File: src/rtl/equeuels_ord_if.sv
// equeuels_ord_if
//   Handshake/bus bundle between dispatch, the CDB, the memory stage and the
//   age-ordered load/store issue queue.
//   Groups:
//     dispatch_* : micro-op write port (opcode, imm, tags, operand data/valids,
//                  dispatch_en request, dispatch_ready back-pressure)
//     cdb_*      : common data bus broadcast (valid, tag, data)
//     issue_*    : head-of-queue issue port (valid/ready handshake, opcode,
//                  formed address, store data, destination tag)
//   Modports:
//     master : the environment side (dispatch, CDB, memory stage)
//     slave  : the issue queue
interface equeuels_ord_if #(
  parameter int TAG_W  = 6,
  parameter int DATA_W = 32,
  parameter int IMM_W  = 16
);
  logic              dispatch_opcode;
  logic [IMM_W-1:0]  dispatch_imm;
  logic [TAG_W-1:0]  dispatch_rdtag;
  logic [TAG_W-1:0]  dispatch_rstag;
  logic [TAG_W-1:0]  dispatch_rttag;
  logic [DATA_W-1:0] dispatch_rsdata;
  logic [DATA_W-1:0] dispatch_rtdata;
  logic              dispatch_rsvalid;
  logic              dispatch_rtvalid;
  logic              dispatch_en;
  logic              dispatch_ready;

  logic              cdb_valid;
  logic [TAG_W-1:0]  cdb_tag;
  logic [DATA_W-1:0] cdb_data;

  logic              issue_valid;
  logic              issue_ready;
  logic              issue_opcode;
  logic [DATA_W-1:0] issue_addr;
  logic [DATA_W-1:0] issue_rtdata;
  logic [TAG_W-1:0]  issue_rdtag;

  modport master (
    output dispatch_opcode, dispatch_imm, dispatch_rdtag, dispatch_rstag,
           dispatch_rttag, dispatch_rsdata, dispatch_rtdata, dispatch_rsvalid,
           dispatch_rtvalid, dispatch_en,
           cdb_valid, cdb_tag, cdb_data,
           issue_ready,
    input  dispatch_ready,
           issue_valid, issue_opcode, issue_addr, issue_rtdata, issue_rdtag
  );

  modport slave (
    input  dispatch_opcode, dispatch_imm, dispatch_rdtag, dispatch_rstag,
           dispatch_rttag, dispatch_rsdata, dispatch_rtdata, dispatch_rsvalid,
           dispatch_rtvalid, dispatch_en,
           cdb_valid, cdb_tag, cdb_data,
           issue_ready,
    output dispatch_ready,
           issue_valid, issue_opcode, issue_addr, issue_rtdata, issue_rdtag
  );
endinterface

File: src/rtl/equeuels_ord.sv
// equeuels_ord
//   Age-ordered load/store issue queue. Micro-ops are written at the tail of a
//   circular buffer, wake their base (rs) and store-data (rt) operands from CDB
//   broadcasts, and leave strictly in program order from the head. The memory
//   address (base + sign-extended offset) is formed at the output.
//   Ports:
//     clk    : clock
//     reset  : synchronous active-high reset
//     flush  : synchronous clear of all entries (mispredict recovery)
//     bus    : equeuels_ord_if.slave (dispatch, CDB and issue groups)
module equeuels_ord #(
  parameter int DEPTH  = 4,
  parameter int TAG_W  = 6,
  parameter int DATA_W = 32,
  parameter int IMM_W  = 16
) (
  input  logic           clk,
  input  logic           reset,
  input  logic           flush,
  equeuels_ord_if.slave  bus
);
  localparam int PTR_W = $clog2(DEPTH);
  localparam int CNT_W = PTR_W + 1;

  logic [PTR_W-1:0]  head_reg, tail_reg;
  logic [CNT_W-1:0]  count_reg;

  logic              busy_reg    [DEPTH];
  logic              opcode_reg  [DEPTH];
  logic [IMM_W-1:0]  imm_reg     [DEPTH];
  logic [TAG_W-1:0]  rdtag_reg   [DEPTH];
  logic [TAG_W-1:0]  rstag_reg   [DEPTH];
  logic [TAG_W-1:0]  rttag_reg   [DEPTH];
  logic [DATA_W-1:0] rsdata_reg  [DEPTH];
  logic [DATA_W-1:0] rtdata_reg  [DEPTH];
  logic              rsvalid_reg [DEPTH];
  logic              rtvalid_reg [DEPTH];

  logic              clear;
  logic              can_accept;
  logic              head_ready;
  logic              do_dispatch;
  logic              do_pop;
  logic              rs_bypass;
  logic              rt_bypass;
  logic [DEPTH-1:0]  wr_sel;
  logic [DEPTH-1:0]  pop_sel;
  logic [DEPTH-1:0]  rs_wake;
  logic [DEPTH-1:0]  rt_wake;

  // Flush shares the reset path and overrides any same-cycle dispatch/pop.
  assign clear = reset | flush;

  // Full blocks dispatch even when the head pops this cycle (no pass-through).
  assign can_accept = (count_reg != CNT_W'(DEPTH));

  // Issue readiness looks only at registered state, so a CDB wakeup in cycle N
  // makes the head issuable in cycle N+1 at the earliest.
  assign head_ready = busy_reg[head_reg] && rsvalid_reg[head_reg] &&
                      (!opcode_reg[head_reg] || rtvalid_reg[head_reg]);

  assign do_dispatch = bus.dispatch_en && can_accept;
  assign do_pop      = head_ready && bus.issue_ready;

  // A missing operand whose producer is on the CDB this very cycle is captured
  // at dispatch instead of waiting for a broadcast that has already gone by.
  assign rs_bypass = !bus.dispatch_rsvalid && bus.cdb_valid &&
                     (bus.cdb_tag == bus.dispatch_rstag);
  assign rt_bypass = !bus.dispatch_rtvalid && bus.cdb_valid &&
                     (bus.cdb_tag == bus.dispatch_rttag);

  genvar gi;
  generate
    for (gi = 0; gi < DEPTH; gi++) begin : g_entry
      localparam logic [PTR_W-1:0] IDX = PTR_W'(gi);
      assign wr_sel[gi]  = do_dispatch && (tail_reg == IDX);
      assign pop_sel[gi] = do_pop && (head_reg == IDX);
      assign rs_wake[gi] = busy_reg[gi] && !rsvalid_reg[gi] && bus.cdb_valid &&
                           (bus.cdb_tag == rstag_reg[gi]);
      assign rt_wake[gi] = busy_reg[gi] && !rtvalid_reg[gi] && bus.cdb_valid &&
                           (bus.cdb_tag == rttag_reg[gi]);
    end
  endgenerate

  // Pointers wrap naturally because DEPTH is a power of two.
  always_ff @(posedge clk) begin
    if (clear) begin
      head_reg  <= '0;
      tail_reg  <= '0;
      count_reg <= '0;
    end else begin
      if (do_dispatch) tail_reg <= tail_reg + PTR_W'(1);
      if (do_pop)      head_reg <= head_reg + PTR_W'(1);
      case ({do_dispatch, do_pop})
        2'b10:   count_reg <= count_reg + CNT_W'(1);
        2'b01:   count_reg <= count_reg - CNT_W'(1);
        default: count_reg <= count_reg;
      endcase
    end
  end

  // Entry storage. The tail slot written by dispatch is never the head slot
  // being popped (that would need the queue to be both full and empty), so the
  // write and pop/wakeup branches are mutually exclusive per entry.
  always_ff @(posedge clk) begin
    for (int i = 0; i < DEPTH; i++) begin
      if (clear) begin
        busy_reg[i]    <= 1'b0;
        rsvalid_reg[i] <= 1'b0;
        rtvalid_reg[i] <= 1'b0;
      end else if (wr_sel[i]) begin
        busy_reg[i]    <= 1'b1;
        opcode_reg[i]  <= bus.dispatch_opcode;
        imm_reg[i]     <= bus.dispatch_imm;
        rdtag_reg[i]   <= bus.dispatch_rdtag;
        rstag_reg[i]   <= bus.dispatch_rstag;
        rttag_reg[i]   <= bus.dispatch_rttag;
        rsvalid_reg[i] <= bus.dispatch_rsvalid | rs_bypass;
        rtvalid_reg[i] <= bus.dispatch_rtvalid | rt_bypass;
        rsdata_reg[i]  <= rs_bypass ? bus.cdb_data : bus.dispatch_rsdata;
        rtdata_reg[i]  <= rt_bypass ? bus.cdb_data : bus.dispatch_rtdata;
      end else begin
        if (pop_sel[i]) busy_reg[i] <= 1'b0;
        if (rs_wake[i]) begin
          rsdata_reg[i]  <= bus.cdb_data;
          rsvalid_reg[i] <= 1'b1;
        end
        if (rt_wake[i]) begin
          rtdata_reg[i]  <= bus.cdb_data;
          rtvalid_reg[i] <= 1'b1;
        end
      end
    end
  end

  assign bus.dispatch_ready = can_accept;
  assign bus.issue_valid    = head_ready;
  assign bus.issue_opcode   = opcode_reg[head_reg];
  assign bus.issue_addr     = rsdata_reg[head_reg] +
                              DATA_W'($signed(imm_reg[head_reg]));
  assign bus.issue_rtdata   = rtdata_reg[head_reg];
  assign bus.issue_rdtag    = rdtag_reg[head_reg];
endmodule
File: src/flat_wrapper.sv
// flat-port wrapper written by rule: the top's interface ports become plain ports
module equeuels_ord_flat 
#(
  parameter int DEPTH  = 4,
  parameter int TAG_W  = 6,
  parameter int DATA_W = 32,
  parameter int IMM_W  = 16
)
  (clk, reset, flush, bus_dispatch_opcode, bus_dispatch_imm, bus_dispatch_rdtag, bus_dispatch_rstag, bus_dispatch_rttag, bus_dispatch_rsdata, bus_dispatch_rtdata, bus_dispatch_rsvalid, bus_dispatch_rtvalid, bus_dispatch_en, bus_cdb_valid, bus_cdb_tag, bus_cdb_data, bus_issue_ready, bus_dispatch_ready, bus_issue_valid, bus_issue_opcode, bus_issue_addr, bus_issue_rtdata, bus_issue_rdtag);
  equeuels_ord_if #(.TAG_W(TAG_W), .DATA_W(DATA_W), .IMM_W(IMM_W)) bus_i ();
  input  logic clk;
  input  logic reset;
  input  logic flush;
  input wire logic [$bits(bus_i.dispatch_opcode)-1:0] bus_dispatch_opcode;
  input wire logic [$bits(bus_i.dispatch_imm)-1:0] bus_dispatch_imm;
  input wire logic [$bits(bus_i.dispatch_rdtag)-1:0] bus_dispatch_rdtag;
  input wire logic [$bits(bus_i.dispatch_rstag)-1:0] bus_dispatch_rstag;
  input wire logic [$bits(bus_i.dispatch_rttag)-1:0] bus_dispatch_rttag;
  input wire logic [$bits(bus_i.dispatch_rsdata)-1:0] bus_dispatch_rsdata;
  input wire logic [$bits(bus_i.dispatch_rtdata)-1:0] bus_dispatch_rtdata;
  input wire logic [$bits(bus_i.dispatch_rsvalid)-1:0] bus_dispatch_rsvalid;
  input wire logic [$bits(bus_i.dispatch_rtvalid)-1:0] bus_dispatch_rtvalid;
  input wire logic [$bits(bus_i.dispatch_en)-1:0] bus_dispatch_en;
  input wire logic [$bits(bus_i.cdb_valid)-1:0] bus_cdb_valid;
  input wire logic [$bits(bus_i.cdb_tag)-1:0] bus_cdb_tag;
  input wire logic [$bits(bus_i.cdb_data)-1:0] bus_cdb_data;
  input wire logic [$bits(bus_i.issue_ready)-1:0] bus_issue_ready;
  output wire logic [$bits(bus_i.dispatch_ready)-1:0] bus_dispatch_ready;
  output wire logic [$bits(bus_i.issue_valid)-1:0] bus_issue_valid;
  output wire logic [$bits(bus_i.issue_opcode)-1:0] bus_issue_opcode;
  output wire logic [$bits(bus_i.issue_addr)-1:0] bus_issue_addr;
  output wire logic [$bits(bus_i.issue_rtdata)-1:0] bus_issue_rtdata;
  output wire logic [$bits(bus_i.issue_rdtag)-1:0] bus_issue_rdtag;
  assign bus_i.dispatch_opcode = bus_dispatch_opcode;
  assign bus_i.dispatch_imm = bus_dispatch_imm;
  assign bus_i.dispatch_rdtag = bus_dispatch_rdtag;
  assign bus_i.dispatch_rstag = bus_dispatch_rstag;
  assign bus_i.dispatch_rttag = bus_dispatch_rttag;
  assign bus_i.dispatch_rsdata = bus_dispatch_rsdata;
  assign bus_i.dispatch_rtdata = bus_dispatch_rtdata;
  assign bus_i.dispatch_rsvalid = bus_dispatch_rsvalid;
  assign bus_i.dispatch_rtvalid = bus_dispatch_rtvalid;
  assign bus_i.dispatch_en = bus_dispatch_en;
  assign bus_i.cdb_valid = bus_cdb_valid;
  assign bus_i.cdb_tag = bus_cdb_tag;
  assign bus_i.cdb_data = bus_cdb_data;
  assign bus_i.issue_ready = bus_issue_ready;
  assign bus_dispatch_ready = bus_i.dispatch_ready;
  assign bus_issue_valid = bus_i.issue_valid;
  assign bus_issue_opcode = bus_i.issue_opcode;
  assign bus_issue_addr = bus_i.issue_addr;
  assign bus_issue_rtdata = bus_i.issue_rtdata;
  assign bus_issue_rdtag = bus_i.issue_rdtag;
  equeuels_ord #(.DEPTH(DEPTH), .TAG_W(TAG_W), .DATA_W(DATA_W), .IMM_W(IMM_W)) u_core (.clk(clk), .reset(reset), .flush(flush), .bus(bus_i));
endmodule
File: config.mk
export PLATFORM = ihp-sg13g2
export DESIGN_NAME = equeuels_ord_flat
export DESIGN_NICKNAME = d
export VERILOG_FILES = /design/src/rtl/equeuels_ord_if.sv /design/src/rtl/equeuels_ord.sv /design/src/flat_wrapper.sv
export SDC_FILE = /design/constraint.sdc
export NUM_CORES = 1
export LEC_CHECK = 0
export BUFFER_PORTS_ARGS = -buffer_cell sg13g2_buf_2
export CORE_MARGIN = 20
export CORE_UTILIZATION = 60
export DETAILED_ROUTE_END_ITERATION = 8
export GPL_TIMING_DRIVEN = 0
export PLACE_DENSITY = 0.83
export SETUP_SLACK_MARGIN = 0.02
export SLEW_MARGIN = 20
export SYNTH_ARGS = -nofsm -noshare
export SYNTH_HDL_FRONTEND = slang
export SYNTH_SLANG_ARGS = --single-unit
File: constraint.sdc
create_clock -name clk -period 3.35 [get_ports clk]
set_clock_uncertainty 0.2 [all_clocks]
set_input_delay 0.5025 -clock clk [delete_from_list [all_inputs] [get_ports clk]]
set_output_delay 0.5025 -clock clk [all_outputs]
set_load 0.02 [all_outputs]
==> flow_summary_export.csv <==
group,metric,value,unit
cts,clock_latency,0.35,ns
worst_setup_path,crit_top_cell,"buf_16",
floorplan,dieArea,88600,sq um
worst_setup_path,worstSetupPathType,"reg2out",
cts,cts_buffers,62,
sta,worst-slew-pin-transition,0.578,ns
pwr,power,14.0,mW
place,dp_hpwl,78100,microns
cts,clkSlewWorstSetupHoldPaths,0.03,ns
floorplan,die_w,298,microns
synthesis,syn_inst,2112,
cts,cts.htree.levels,3,
layout,nets,3110,
pwr,p_sw,2.86,mW
synthesis,ys.flop_type,"dfrbpq_1",
route,dr.pass1.iters,5,
worst_hold_path,hold_path.class,"reg2reg",
cts,cts-hold-fix-buffers,0,
worst_setup_path,critical-path-max-stage-delay,0.29,ns
route,metal2Wirelength,50400,microns
global_routing,overflow,0,
floorplan,tapCellCount,0,
pwr,power_frac_clock,29.5,%
layout,drive_above_1_share,12.9,%
layout,mostFrequentLayoutCells,"nand2_1 (533), tiehi (417), dfrbpq_1 (415)",
layout,diodes,0,
pwr,p_int,11.1,mW
floorplan,coreArea,65200,sq um
worst_setup_path,cp_top_family,"buffers and inverters",
floorplan,die-height,298,microns
synthesis,synthesis.area,39800,sq um
route,drcViolationCount,0,
sta,relSlewSlack,76.9,%
floorplan,initial_utilization,61.2,%
place,routabilityCongestion,0.548,
synthesis,synth_top_area_share,51.3,%
cts,ctsLongestPathBuffers,3,
route,antenna_left,0,
cts,cts_tree,"done",
global_routing,grt_max_degree,9,
sta,drv_fanout,0,
route,routed_wl,103000,microns
sta,slew_viol_final,0,
worst_setup_path,worstPathRequired,2.65,ns
worst_setup_path,critPathLaunchType,"flop",
sta,fmax,266,MHz
worst_setup_path,cp_cell_sequence,"buf_16 -> buf_16 -> buf_16 -> buf_8 -> buf_16 -> buf_16 -> mux4_1 -> buf_1 -> a22oi_1 -> nand2_1 -> a221oi_1 -> nor2_1 -> a221oi_1 -> buf_4 -> o21ai_1 -> buf_4 -> buf_2 -> nor3_2 -> a22oi_1 -> xnor2_1 -> buf_2",
worst_setup_path,crit_buf_inv,11,
synthesis,synth.area.top_cells,"dfrbpq_1 (51%), nand2_1 (9.8%), mux4_1 (8.2%), a22oi_1 (6.9%), mux2_1 (6.7%)",
floorplan,io_pins,218,
synthesis,ys_seq_area_share,51.3,%
pwr,peakVddDrop,12.6,mV
pwr,power.density,282,nW/um^2
route,viasPerCell,6.48,
pwr,p_seq_share,55.0,%
synthesis,ys_types,37,
place,dp_slack,-1.83,ns
route,vias,19200,
layout,layout_commonest_cell,"nand2_1",
worst_setup_path,cp_max_fo,8,
route,wl_metal4,9760,microns
place,port_buffers,165,
synthesis,ys_ff_latch,417,
layout,nFillCells,2599,
layout,final_util,76.0,%
sta,setup_ws,-0.413,ns
cts,clockRootBuffer,"buf_8",
layout,syn_to_final_growth,24.2,%
status,status,"finished, violations left",
worst_setup_path,crit_path_top_delay_cell,"mux4_1",
pwr,cellLeakagePower,1350,nW
sta,finalCritPeriodShare,112,%
route,wl_metal3,43000,microns
global_routing,grt_pass1_vias,18700,
cts,cts_sinks,417,
sta,hold_ws,0.109,ns
run,drv_cap,0,
worst_setup_path,crit_path_end_kind,"output port",
worst_setup_path,cp.arrival,3.06,ns
sta,rsz0062_at_grt,"yes",
route,wl_per_cell,34.8,microns
route,drt-initial-drc-count,1733,
global_routing,track_usage,14.5,%
global_routing,antenna_found_initial,0,
pwr,combPwrFrac,15.5,%
sta,fin_crit,3.76,ns
floorplan,num_rows,67,
pwr,switching_share,20.4,%
status,violations,"setup timing",
sta,finalSetupViolations,22,
synthesis,yosys_warnings,1,
synthesis,synth_top_cell_by_area,"dfrbpq_1",
sta,final_hold_viol_count,0,
global_routing,grt_pass1_wl,148000,microns
synthesis,avgSynthCellArea,18.9,sq um
## stage by stage
| step | TNS [ns] | cells | area, sq um |
|---|---|---|---|
| floorplan | 0 | 2528 | 42900 |
| global placement | 0 | 2693 | 44400 |
| detailed placement | -95.05 | 2816 | 45300 |
| CTS | -3.15 | 2949 | 49100 |
| global route | -9.36 | 2968 | 49500 |
| finish | -6.01 | 2968 | 49500 |
## power by group through the flow
stage,clock [mW],combinational (mW),sequential (mW)
after global routing,4.27,2.31,7.72
after CTS,4.10,2.01,7.68
after floorplan,0,1.27,7.66
final,4.12,2.17,7.69
after global placement,0,1.81,7.70
after detailed placement,0,1.88,7.73
## per-layer routing
metal   GRT usage, %  share of wire [%]  vias up
Metal5        0.0732               0.19        -
Metal4          1.73                9.4       17
Metal3          21.7                 42     1158
Metal2          36.2                 49     8976
Metal1             -                  -     9087
## layout make-up
class	instances	area, sq um	area share [%]
clock inverter	1	5.44	0.0110
multi-input combinational	1427	17200	34.7
tie	417	3030	6.11
inverter	32	176	0.356
timing repair buffer	381	3700	7.47
clock buffer	66	2800	5.65
buffer	227	2200	4.43
sequential	417	20400	41.3
## cells by family (layout without fill, tap and decap cells)
kind of cell,after synthesis,in the layout,synth area share (%)
xor gates and xnor gates,114,114,4.15
buffers and inverters,267,707,5.80
other,1,417,0.0182
DFF,417,417,51.3
AOI/OAI and AO/OA,348,348,9.42
and+or+nand+nor,730,730,14.3
muxes,235,235,15.0
## path summary, 6_finish.rpt
path	startpoint	end	slack (ns)	cells past startpoint
max reg2reg	u_core.count_reg[1]$_SDFFE_PP0P_	u_core.rtdata_reg[1][14]$_DFFE_PP_	0.54	18
min	u_core.rsdata_reg[2][20]$_DFFE_PP_	u_core.rsdata_reg[2][20]$_DFFE_PP_	0.11	2
max	flop	bus_issue_addr[24]	-0.41	21
min reg2reg	u_core.rsdata_reg[2][20]$_DFFE_PP_	u_core.rsdata_reg[2][20]$_DFFE_PP_	0.11	2
## repair_timing
item / CTS / global route
setup buffers: 71 / 30
pin swaps: 38 / 28
resized for setup: 72 / 34
endpoints found under the setup margin: 78 / 37
## worst min-delay path, cell delays in order, from the launching register on
cell,delay [ns]
dfrbpq_1,0.18
inv_1,0.03
a221oi_1,0.06
## Yosys cell counts, types with 3 or more instances
master,count
inv_1,32
nor4_1,13
nand3_1,19
and2_1,20
nand2b_1,17
nor3_2,4
or2_1,15
and3_1,6
buf_4,8
mux4_1,86
dfrbpq_1,417
a22oi_1,252
buf_1,158
a21oi_1,31
nand2_1,537
xor2_1,66
buf_2,58
a221oi_1,14
nor2_1,51
nand4_1,13
nor3_1,16
mux2_1,147
buf_16,4
xnor2_1,48
nor2b_1,9
buf_8,7
a21o_1,14
o21ai_1,33
nand3b_1,3
a21oi_2,4
Note: power is estimated with default switching activity, not from simulation.
